**config.mk**
```make
export PLATFORM = asap7
export DESIGN_NAME = iir_opti_top
export DESIGN_NICKNAME = d
export VERILOG_FILES = /design/src/rtl/opti_pkg.sv /design/src/rtl/opti_sos.sv /design/src/rtl/iir_opti_top.sv
export SDC_FILE = /design/constraint.sdc
export NUM_CORES = 1
export LEC_CHECK = 0
export ABC_CLOCK_PERIOD_IN_PS = 1070
export BUFFER_PORTS_ARGS = -buffer_cell BUFx2_ASAP7_75t_R
export CORE_UTILIZATION = 45
export CORNER = BC
export CTS_CLUSTER_SIZE = 10
export DETAILED_ROUTE_END_ITERATION = 16
export PLACE_DENSITY = 0.7
export SLEW_MARGIN = 5
export SYNTH_ARGS = -nofsm -noshare
export SYNTH_HDL_FRONTEND = slang
export SYNTH_SLANG_ARGS = --single-unit
```
**constraint.sdc**
```tcl
# times in ps, capacitances in fF
create_clock -name clk -period 1070 [get_ports clk]
set_input_delay 107 -clock clk [delete_from_list [all_inputs] [get_ports clk]]
set_output_delay 107 -clock clk [all_outputs]
set_load 0.5 [all_outputs]
```
**src/rtl/opti_pkg.sv**
```systemverilog
// Shared widths, default coefficients and the round/saturate helper for the
// two-section direct-form-I biquad datapath.
package opti_pkg;
  localparam int DATA_W     = 24;
  localparam int COEF_W     = 24;
  localparam int PROD_W     = 48;
  localparam int ACC_W      = 51;
  localparam int FRAC_SHIFT = 22;
  localparam int N_SECT     = 2;
  localparam int N_COEF     = 5;
  localparam int SECT_W     = N_COEF * COEF_W;
  localparam int COEFS_W    = N_SECT * SECT_W;
  localparam int N_SAMPLES  = 2048;
  localparam int ADDR_W     = $clog2(N_SAMPLES);
  localparam int Q_W        = ACC_W - FRAC_SHIFT;

  localparam logic [ACC_W-1:0] ROUND_BIAS = 51'h200000;

  // Unity-DC-gain low-pass, double pole at 0.75 per section; MSB-first order
  // is {s1: a2,a1,b2,b1,b0, s0: a2,a1,b2,b1,b0}.
  localparam logic [COEFS_W-1:0] OPTI_COEFS = {
    24'h240000, 24'hA00000, 24'h010000, 24'h020000, 24'h010000,
    24'h240000, 24'hA00000, 24'h010000, 24'h020000, 24'h010000
  };

  typedef enum logic [0:0] {ST_IDLE = 1'b0, ST_RUN = 1'b1} state_e;

  function automatic logic [DATA_W-1:0] round_sat(input logic [ACC_W-1:0] acc);
    logic [ACC_W-1:0] rnd;
    logic [Q_W-1:0]   q;
    rnd = acc + ROUND_BIAS;
    q   = rnd[ACC_W-1:FRAC_SHIFT];
    if (!q[Q_W-1] && (|q[Q_W-2:DATA_W-1]))
      round_sat = {1'b0, {(DATA_W-1){1'b1}}};
    else if (q[Q_W-1] && !(&q[Q_W-2:DATA_W-1]))
      round_sat = {1'b1, {(DATA_W-1){1'b0}}};
    else
      round_sat = q[DATA_W-1:0];
  endfunction
endpackage

```
**src/rtl/opti_sos.sv**
```systemverilog
// One direct-form-I biquad section; the registered y1 doubles as the section
// output so the feedback path stays a single combinational cycle.
module opti_sos
  import opti_pkg::*;
#(
  parameter logic [SECT_W-1:0] COEFS = OPTI_COEFS[0 +: SECT_W]
) (
  input  logic              clk,
  input  logic              rst_n,
  input  logic              clr_i,
  input  logic              valid_i,
  input  logic [DATA_W-1:0] x_i,
  output logic              valid_o,
  output logic [DATA_W-1:0] y_o
);
  localparam logic signed [COEF_W-1:0] B0 = COEFS[0*COEF_W +: COEF_W];
  localparam logic signed [COEF_W-1:0] B1 = COEFS[1*COEF_W +: COEF_W];
  localparam logic signed [COEF_W-1:0] B2 = COEFS[2*COEF_W +: COEF_W];
  localparam logic signed [COEF_W-1:0] A1 = COEFS[3*COEF_W +: COEF_W];
  localparam logic signed [COEF_W-1:0] A2 = COEFS[4*COEF_W +: COEF_W];

  logic signed [DATA_W-1:0] x0_s;
  logic signed [DATA_W-1:0] x1_q, x2_q, y1_q, y2_q;
  logic                     valid_q;
  logic signed [PROD_W-1:0] mul_b0_x, mul_b1_x, mul_b2_x, mul_a1_y, mul_a2_y;
  logic signed [ACC_W-1:0]  acc_s;
  logic        [DATA_W-1:0] y_d;

  assign x0_s     = x_i;
  assign mul_b0_x = PROD_W'(B0) * PROD_W'(x0_s);
  assign mul_b1_x = PROD_W'(B1) * PROD_W'(x1_q);
  assign mul_b2_x = PROD_W'(B2) * PROD_W'(x2_q);
  assign mul_a1_y = PROD_W'(A1) * PROD_W'(y1_q);
  assign mul_a2_y = PROD_W'(A2) * PROD_W'(y2_q);

  assign acc_s = ACC_W'(mul_b0_x) + ACC_W'(mul_b1_x) + ACC_W'(mul_b2_x)
               - ACC_W'(mul_a1_y) - ACC_W'(mul_a2_y);
  assign y_d   = round_sat(acc_s);

  // Delay lines only move on valid samples so input gaps leave state intact.
  always_ff @(posedge clk) begin
    if (rst_n || clr_i) begin
      x1_q    <= '0;
      x2_q    <= '0;
      y1_q    <= '0;
      y2_q    <= '0;
      valid_q <= 1'b0;
    end else begin
      valid_q <= valid_i;
      if (valid_i) begin
        x1_q <= x0_s;
        x2_q <= x1_q;
        y1_q <= y_d;
        y2_q <= y1_q;
      end
    end
  end

  assign valid_o = valid_q;
  assign y_o     = y1_q;
endmodule

```
**src/rtl/iir_opti_top.sv**
```systemverilog
// Two cascaded biquads with run control, output indexing, completion pulse and
// output-settled detection. rst_n is an active-high synchronous reset.
module iir_opti_top
  import opti_pkg::*;
#(
  parameter logic [COEFS_W-1:0] COEFS         = OPTI_COEFS,
  parameter logic [DATA_W-1:0]  STABLE_THRESH = 24'd64,
  parameter int                 STABLE_LEN    = 16
) (
  input  logic              clk,
  input  logic              rst_n,
  input  logic              start,
  input  logic [DATA_W-1:0] data_in,
  input  logic              data_in_valid,
  output logic [DATA_W-1:0] data_out,
  output logic              data_out_valid,
  output logic [ADDR_W-1:0] addr,
  output logic              filter_done,
  output logic              stable_out
);
  localparam int CNT_W = $clog2(STABLE_LEN + 1);

  state_e              state_q;
  logic                in_valid_q;
  logic [DATA_W-1:0]   in_data_q;
  logic                s0_valid, s1_valid;
  logic [DATA_W-1:0]   s0_y, s1_y;
  logic                accept_s, last_s, settled_s;
  logic signed [DATA_W:0] step_s;
  logic [DATA_W:0]     step_abs_s;
  logic [ADDR_W-1:0]   idx_q, addr_q;
  logic [DATA_W-1:0]   data_out_q, prev_y_q;
  logic                data_out_valid_q, filter_done_q, stable_q;
  logic [CNT_W-1:0]    stab_cnt_q, stab_cnt_d;

  assign accept_s = (state_q == ST_RUN) && data_in_valid && !start;

  // Input register; a sample arriving with start is dropped.
  always_ff @(posedge clk) begin
    if (rst_n) begin
      in_valid_q <= 1'b0;
      in_data_q  <= '0;
    end else if (start) begin
      in_valid_q <= 1'b0;
    end else begin
      in_valid_q <= accept_s;
      if (accept_s) in_data_q <= data_in;
    end
  end

  opti_sos #(.COEFS(COEFS[0 +: SECT_W])) u_sos0 (
    .clk(clk), .rst_n(rst_n), .clr_i(start),
    .valid_i(in_valid_q), .x_i(in_data_q), .valid_o(s0_valid), .y_o(s0_y)
  );

  opti_sos #(.COEFS(COEFS[SECT_W +: SECT_W])) u_sos1 (
    .clk(clk), .rst_n(rst_n), .clr_i(start),
    .valid_i(s0_valid), .x_i(s0_y), .valid_o(s1_valid), .y_o(s1_y)
  );

  assign last_s     = s1_valid && (idx_q == ADDR_W'(N_SAMPLES - 1));
  assign step_s     = $signed({s1_y[DATA_W-1], s1_y}) - $signed({prev_y_q[DATA_W-1], prev_y_q});
  assign step_abs_s = step_s[DATA_W] ? -step_s : step_s;
  assign settled_s  = step_abs_s <= {1'b0, STABLE_THRESH};

  // Settle counter saturates at STABLE_LEN; any large step restarts it.
  always_comb begin
    stab_cnt_d = stab_cnt_q;
    if (!settled_s)
      stab_cnt_d = '0;
    else if (stab_cnt_q != CNT_W'(STABLE_LEN))
      stab_cnt_d = stab_cnt_q + CNT_W'(1);
    else
      stab_cnt_d = stab_cnt_q;
  end

  // Run FSM and registered output stage.
  always_ff @(posedge clk) begin
    if (rst_n) begin
      state_q          <= ST_IDLE;
      idx_q            <= '0;
      addr_q           <= '0;
      data_out_q       <= '0;
      data_out_valid_q <= 1'b0;
      filter_done_q    <= 1'b0;
      prev_y_q         <= '0;
      stab_cnt_q       <= '0;
      stable_q         <= 1'b0;
    end else if (start) begin
      state_q          <= ST_RUN;
      idx_q            <= '0;
      addr_q           <= '0;
      data_out_valid_q <= 1'b0;
      filter_done_q    <= 1'b0;
      prev_y_q         <= '0;
      stab_cnt_q       <= '0;
      stable_q         <= 1'b0;
    end else begin
      data_out_valid_q <= s1_valid;
      filter_done_q    <= last_s;
      if (s1_valid) begin
        data_out_q <= s1_y;
        prev_y_q   <= s1_y;
        addr_q     <= idx_q;
        idx_q      <= idx_q + ADDR_W'(1);
        stab_cnt_q <= stab_cnt_d;
        stable_q   <= (stab_cnt_d == CNT_W'(STABLE_LEN));
      end
      case (state_q)
        ST_IDLE: state_q <= ST_IDLE;
        ST_RUN:  if (last_s) state_q <= ST_IDLE;
        default: state_q <= ST_IDLE;
      endcase
    end
  end

  assign data_out       = data_out_q;
  assign data_out_valid = data_out_valid_q;
  assign addr           = addr_q;
  assign filter_done    = filter_done_q;
  assign stable_out     = stable_q;
endmodule

```
# ---- Word level (Yosys, flattened, before mapping)
# Index checks and enable logic that the tools add are counted.
dict set report word_totals {
  reg_bits 298
  inputBits 28
  word_cells 75
}
dict set report classes {
  addsub 14
  multipliers 4
  magnitude_cmp 1
  n_eq_ne 3
  muxes 10
  n_bitwise 2
  n_reduce_logical 20
}
# operator n
set ops {}
lappend ops {{$add A51 B22 Y51 const B} 2}
lappend ops {{$sub A51 B47 Y51} 2}
lappend ops {{$sub A51 B48 Y51} 2}
lappend ops {{$mux W24} 4}
lappend ops {{$add A42 B40 Y43} 2}
lappend ops {{$add A40 B41 Y42} 2}
lappend ops {{$mul A5 B24 Y29 const A} 2}
lappend ops {{$mul A3 B24 Y27 const A} 2}
lappend ops {{$le A25 B7 Y1 const B} 1}
lappend ops {{$mux W25} 1}
lappend ops {{$neg A25 Y25} 1}
lappend ops {{$sub A24 B24 Y25} 1}
lappend ops {{$add A11 B1 Y11 const B} 1}
lappend ops {{$eq A11 B11 Y1 const B} 1}
lappend ops {{$mux W5} 2}
lappend ops {{$reduce_and A5 Y1} 2}
lappend ops {{$reduce_or A5 Y1} 2}
lappend ops {{$logic_and A1 B1 Y1} 7}
lappend ops {{$add A5 B1 Y5 const B} 1}
lappend ops {{$eq A5 B5 Y1 const B} 1}
lappend ops {{$logic_not A1 Y1} 5}
lappend ops {{$ne A5 B5 Y1 const B} 1}
lappend ops {{$reduce_and A2 Y1} 2}
lappend ops {{$mux W1} 2}
lappend ops {{other kinds (4)} 5}

# ---- Depth between registers and ports, before layout
dict set report logic_depth {
  ltp_word 10
  ltp_mapped 35
}

# ---- Cells and area by module
# From an unflattened synthesis, not the netlist that was laid out.
dict set report unflattened {
  hier_cells 3656
  hier_area_um2 451.834
}
# module n_inst cells_each area_per_inst_um2 seq_area_each_um2
set modules_own_cells {}
lappend modules_own_cells {opti_sos 2 1413 173.094 28.285}
lappend modules_own_cells {iir_opti_top 1 830 105.647 30.326}

# ---- Worst setup path after synthesis
# No wires, ideal clock.
dict set report synth_timing {
  path_kind {flip-flop to flip-flop}
  from {reg in_data_q[2]}
  to {reg u_sos0.y1_q[10], in the netlist u_sos0.y_o[10]}
  setup_ps 12.8
  arrival_time_ps 779.2
  required_time_ps 1057.2
  setup_slack_ps 277.9
  path_stages_with_launch 33
  n_path_buf 1
  synth_period_minus_slack_ps 792.1
  path_cell_list {DFFHQNx1 INVx1 FAx1 INVx1 FAx1 MAJx2 OA221x2 OA222x2 OA222x2 OA21x2 MAJx2 MAJx2 MAJx2 MAJx2 OA33x2 OA21x2 MAJx2 MAJx2 OA21x2 XNOR2x2 FAx1 XNOR2x2 XNOR2x2 AND2x2 AO21x1 AND3x1 OR3x1 AO222x2 INVx1 AND3x1 OA31x2 BUFx6f AOI221x1}
}
dict set report synth_between {
  elab_chain_cells 10
}
# item line
set synth_rtl {}
lappend synth_rtl {{start: declaration} iir_opti_top.sv:25} ;# logic [DATA_W-1:0] in_data_q;
lappend synth_rtl {{start signal: assignment} iir_opti_top.sv:47} ;# if (accept_s) in_data_q <= data_in;
lappend synth_rtl {{$add A40 B41 Y42 (*)} opti_sos.sv:36} ;# assign acc_s = ACC_W'(mul_b0_x) + ACC_W'(mul_b1_x) + ACC_W'(mul_b2_x)
lappend synth_rtl {{$add A42 B40 Y43 (*)} opti_sos.sv:36}
lappend synth_rtl {{$sub A51 B48 Y51 (*)} opti_sos.sv:37} ;# - ACC_W'(mul_a1_y) - ACC_W'(mul_a2_y);
lappend synth_rtl {{$sub A51 B47 Y51 (*)} opti_sos.sv:37}
lappend synth_rtl {{$add A51 B22 Y51 (*)} opti_pkg.sv:31} ;# rnd = acc + ROUND_BIAS;
lappend synth_rtl {{$reduce_and A5 Y1} opti_pkg.sv:35} ;# else if (q[Q_W-1] && !(&q[Q_W-2:DATA_W-1]))
lappend synth_rtl {{$logic_not A1 Y1} opti_pkg.sv:35}
lappend synth_rtl {{$logic_and A1 B1 Y1} opti_pkg.sv:35}
lappend synth_rtl {{$mux W24} opti_pkg.sv:35}
lappend synth_rtl {{$mux W24 (*)} opti_pkg.sv:33} ;# if (!q[Q_W-1] && (|q[Q_W-2:DATA_W-1]))
lappend synth_rtl {{end signal: assignment} opti_sos.sv:53} ;# y1_q <= y_d;
lappend synth_rtl {{end: declaration} opti_sos.sv:23} ;# logic signed [DATA_W-1:0] x1_q, x2_q, y1_q, y2_q;
# Mark *: on every way between the ends. The rest lies on a longest branch, timed or not.
# A chain may end at the register's enable or synchronous reset.

# ---- Final worst setup path
dict set report layout_timing {
  from {reg u_sos0.y1_q[4], in the netlist u_sos0.y_o[4]}
  to {reg u_sos1.y1_q[22], in the netlist u_sos1.y_o[22]}
}
dict set report layout_between {
  elab_chain_cells 10
}
# item line
set layout_rtl {}
lappend layout_rtl {{$add A40 B41 Y42 (*)} opti_sos.sv:36}
lappend layout_rtl {{$add A42 B40 Y43 (*)} opti_sos.sv:36}
lappend layout_rtl {{$sub A51 B48 Y51 (*)} opti_sos.sv:37}
lappend layout_rtl {{$sub A51 B47 Y51 (*)} opti_sos.sv:37}
lappend layout_rtl {{$add A51 B22 Y51 (*)} opti_pkg.sv:31}
lappend layout_rtl {{$reduce_and A5 Y1} opti_pkg.sv:35}
lappend layout_rtl {{$logic_not A1 Y1} opti_pkg.sv:35}
lappend layout_rtl {{$logic_and A1 B1 Y1} opti_pkg.sv:35}
lappend layout_rtl {{$mux W24} opti_pkg.sv:35}
lappend layout_rtl {{$mux W24 (*)} opti_pkg.sv:33}
lappend layout_rtl {{end signal: assignment} opti_sos.sv:53}
lappend layout_rtl {{end: declaration} opti_sos.sv:23}
# Marks and branches as above.

==> results by group <==
Run status
  – Run status: finished, final reports clean

Hold path
  – Hold Crit Depth: 2
  – Min-delay src: idx_q[9]$_SDFFE_PP0P_
  – WHS Endpoint: idx_q[9]$_SDFFE_PP0P_
  – Hold Crit Class: reg -> reg

Clocking
  – CTS tree: built
  – Post_cts resized: 0
  – CTS clk-pin slew, worst paths: 9 ps
  – Root Driver: BUFx8
  – H-tree Lvls: 2
  – Cts bufs inserted: 35
  – Cts hold-fix bufs: 0
  – Clock tree buffer depth: 3
  – # clock sinks: 298
  – # Post-CTS Setup Buffers: 0
  – Clock latency on the worst-skew pair: 74 ps

Job
  – Max Cap Viol: 0

Setup path
  – Startpoint types: register
  – CP Class: reg -> reg
  – Worst path max stage delay: 80 ps
  – Reg2reg end: u_sos1.y_o[22]$_SDFFE_PP0P_
  – Critical Path Slowest Stage Cell: FAx1
  – Worst reg2reg startpoint: u_sos0.y_o[4]$_SDFFE_PP0P_
  – R2R depth: 30
  – Worst setup EP type: register
  – Max FO, Critical Path: 23
  – Setup slack, reg-to-reg: 196 ps
  – Most used cell, CP: MAJx2
  – Required @ worst endpoint: 1130 ps
  – CP arrival: 934 ps

Drt
  – WL/cell: 2.11 um
  – Post-DRT Antenna Nets: 0
  – Detailed Route Iter0 Violations: around 680
  – DR vias: 28600
  – Router iterations before antenna repair: 4
  – Routed WL: 7.64 mm
  – Vias/cell: 7.88
  – Post-detailed-route DRC marker count: 0

Timing
  – Fin. Hold Viols: 0
  – Slew @ Worst Pin: 246 ps
  – Slew margin rel.: between 20% and 30%
  – Final setup violation count: 0
  – TNS Setup: 0 ps
  – Slew Limit Fails: 0
  – Period utilization: roughly four fifths
  – Fmax: 1.14 GHz
  – Fin Clk Skew: 9.66 ps
  – Tmin final: between 800 and 900 ps
  – RSZ-0062 raised after global routing: false

Synth
  – #FFs+latches synth: 298
  – Synth top area cells: DFFHQNx1 20%, XNOR2x2 12%, NAND2x1 7.7%
  – Compound-Gate Fraction of Synth Area: 23.6%
  – Mapped cell area: ~430 sq um
  – XOR/XNOR share of the synthesized area: 18.6%
  – Post-synthesis adder-cell area fraction: 9.42%
  – Combinational family with the most area after synthesis: compound AO/OA/AOI/OAI gates
  – Post-synth top area share: 20.1%
  – Syn Area/Cell: 0.125 sq um
  – Syn Inst Count: between 3000 and 4000
  – Simple-gate portion of the synthesized area: between 20% and 30%
  – Netlist cell types: 52
  – Synth top cells by count: 380 x NAND2x1, 326 x XNOR2x2, 298 x DFFHQNx1, 296 x INVx1, 254 x OA211x2
  – Post-synth top area cell: DFFHQNx1
  – Post-Syn Nets: 3583
  – Cell with the most instances after synthesis: NAND2x1
  – Async SR Flop Fraction: 0%
  – Sequential share of the synthesized area: 20.1%
  – YS warnings: 1
  – Ys flop type: DFFHQNx1

Power
  – Peak supply drop: 4.69 mV
  – Leakage: 0.334 uW
  – Cell Pwr Density: 5340 nW/um^2

Floorplan
  – Die Wd: 33.0 um
  – I/O pin count: 66
  – Initial core utilization: between 40% and 50%
  – Die height: 33.0 um
  – Cell Rows: approximately 110
  – Core area: 952 sq um
  – Die ar.: 1090 sq um

Placement
  – Placer Congestion: 0.566
  – IO Port Bufs: 65
  – HPWL Detailed: ~5.7 mm

Cells and area
  – Total Nets Final: 3460
  – Area grow syn2layout: 2.12%
  – Final antenna diode count: 0
  – Post-layout util: approximately 46%
  – Share of layout cells above drive strength 1: 43.6%

Global routing
  – Vias in the first global route: 25900
  – Total GRT Usage: 8.31%
  – GRT Residual Overflow: 0
  – First-pass GRT wire length: 12.4 mm
  – Largest net degree at the start of global routing: 146
-- metal layers --
layer	share of wire [%]	wire (um)	GRT usage [%]	vias to the layer above
M1	-	-	-	11300
M2	41	3140	19.9	16200
M3	52	3980	18.0	927
M4	5.3	407	1.08	113
M5	1.5	118	1.02	2
M6	0	0	0	0
M7	0	0	0	-
-- layout make-up --
cell class / instances / area (sq um)
clock buffers: 52 / 11.8
clock inverters: 3 / 1.02
fillers: 4746 / 511
inverters: 304 / 13.5
multi-input cells: 2615 / 314
flip-flops and latches: 298 / 87.0
well taps: 286 / 8.34
repair buffers: 72 / 5.41
-- critical path: cells and delay by family, from the launching register on --
kind / cells / cell delay (ps)
XOR/XNOR: 2 / 62
AO/OA/AOI/OAI: 12 / 289
flip-flops: 1 / 62
AND/OR/NAND/NOR: 8 / 110
adder cells (fa/ha/maj): 7 / 276
buffers and inverters: 1 / 54
-- cell usage in the layout (no fill, tap or decap), types with 124 or more instances in the layout --
cell and n:
AO21x1 185, XOR2x2 170, MAJx2 145, AND3x1 124, NAND2x1 380, AND2x2 139
INVx1 296, DFFHQNx1 295, OA211x2 254, XNOR2x2 326
-- cells by family (layout without fill, tap and decap cells) --
logic type	count (synthesis)	count (layout)
buffers and inverters	536	431
xor gates and xnor gates	501	501
AOI/OAI and AO/OA	854	854
DFF	298	298
and+or+nand+nor	1009	1009
adders and majority gates	251	251
-- power by group --
group | switching [uW] | total [uW] | internal (uW)
clock | 194 | 498 | 304
combinational | 648 | 1410 | 765
sequential | 12.2 | 442 | 430
-- registers in the layout (all words and copies together), names as in the netlist, 11 cells and up --
name         cells
u_sos1.x1_q     24
prev_y_q        24
u_sos0.y2_q     24
u_sos0.x2_q     24
addr            11
u_sos1.y2_q     24
in_data_q       24
u_sos0.y_o      24
u_sos1.x2_q     24
idx_q           11
data_out        24
u_sos0.x1_q     24
u_sos1.y_o      24
-- worst max path at each step --
stage / from / endpoint / slack, ps / depth (start not counted)
2_1_floorplan: in_data_q[2]$_SDFFE_PP0P_ / u_sos0.y_o[10]$_SDFFE_PP0P_ / 278 / 32
3_3_place_gp: u_sos0.y_o[4]$_SDFFE_PP0P_ / u_sos1.y_o[22]$_SDFFE_PP0P_ / 201 / 30
3_5_place_dp: u_sos0.y_o[4]$_SDFFE_PP0P_ / u_sos1.y_o[22]$_SDFFE_PP0P_ / 200 / 30
4_1_cts: u_sos0.y_o[4]$_SDFFE_PP0P_ / u_sos1.y_o[22]$_SDFFE_PP0P_ / 199 / 30
5_1_grt: u_sos0.y_o[4]$_SDFFE_PP0P_ / u_sos1.y_o[22]$_SDFFE_PP0P_ / 166 / 30
6_report: u_sos0.y_o[4]$_SDFFE_PP0P_ / u_sos1.y_o[22]$_SDFFE_PP0P_ / 196 / 30
-- metrics by stage --
stage | setup WS [ps] | area, sq um | hold slack (ps) | total power (uW) | std cells
2_1_floorplan | 278 | 432 | 44.2 | 1780 | 3449
3_3_place_gp | 201 | 428 | 48.2 | 1860 | 3575
3_5_place_dp | 200 | 428 | 48.1 | 1860 | 3575
4_1_cts | 199 | 441 | 45.2 | 2360 | 3630
5_1_grt | 166 | 441 | 46.5 | 2430 | 3630
6_report | 196 | 441 | 48.4 | 2350 | 3630
No activity file was read; power rests on OpenSTA's default activity.
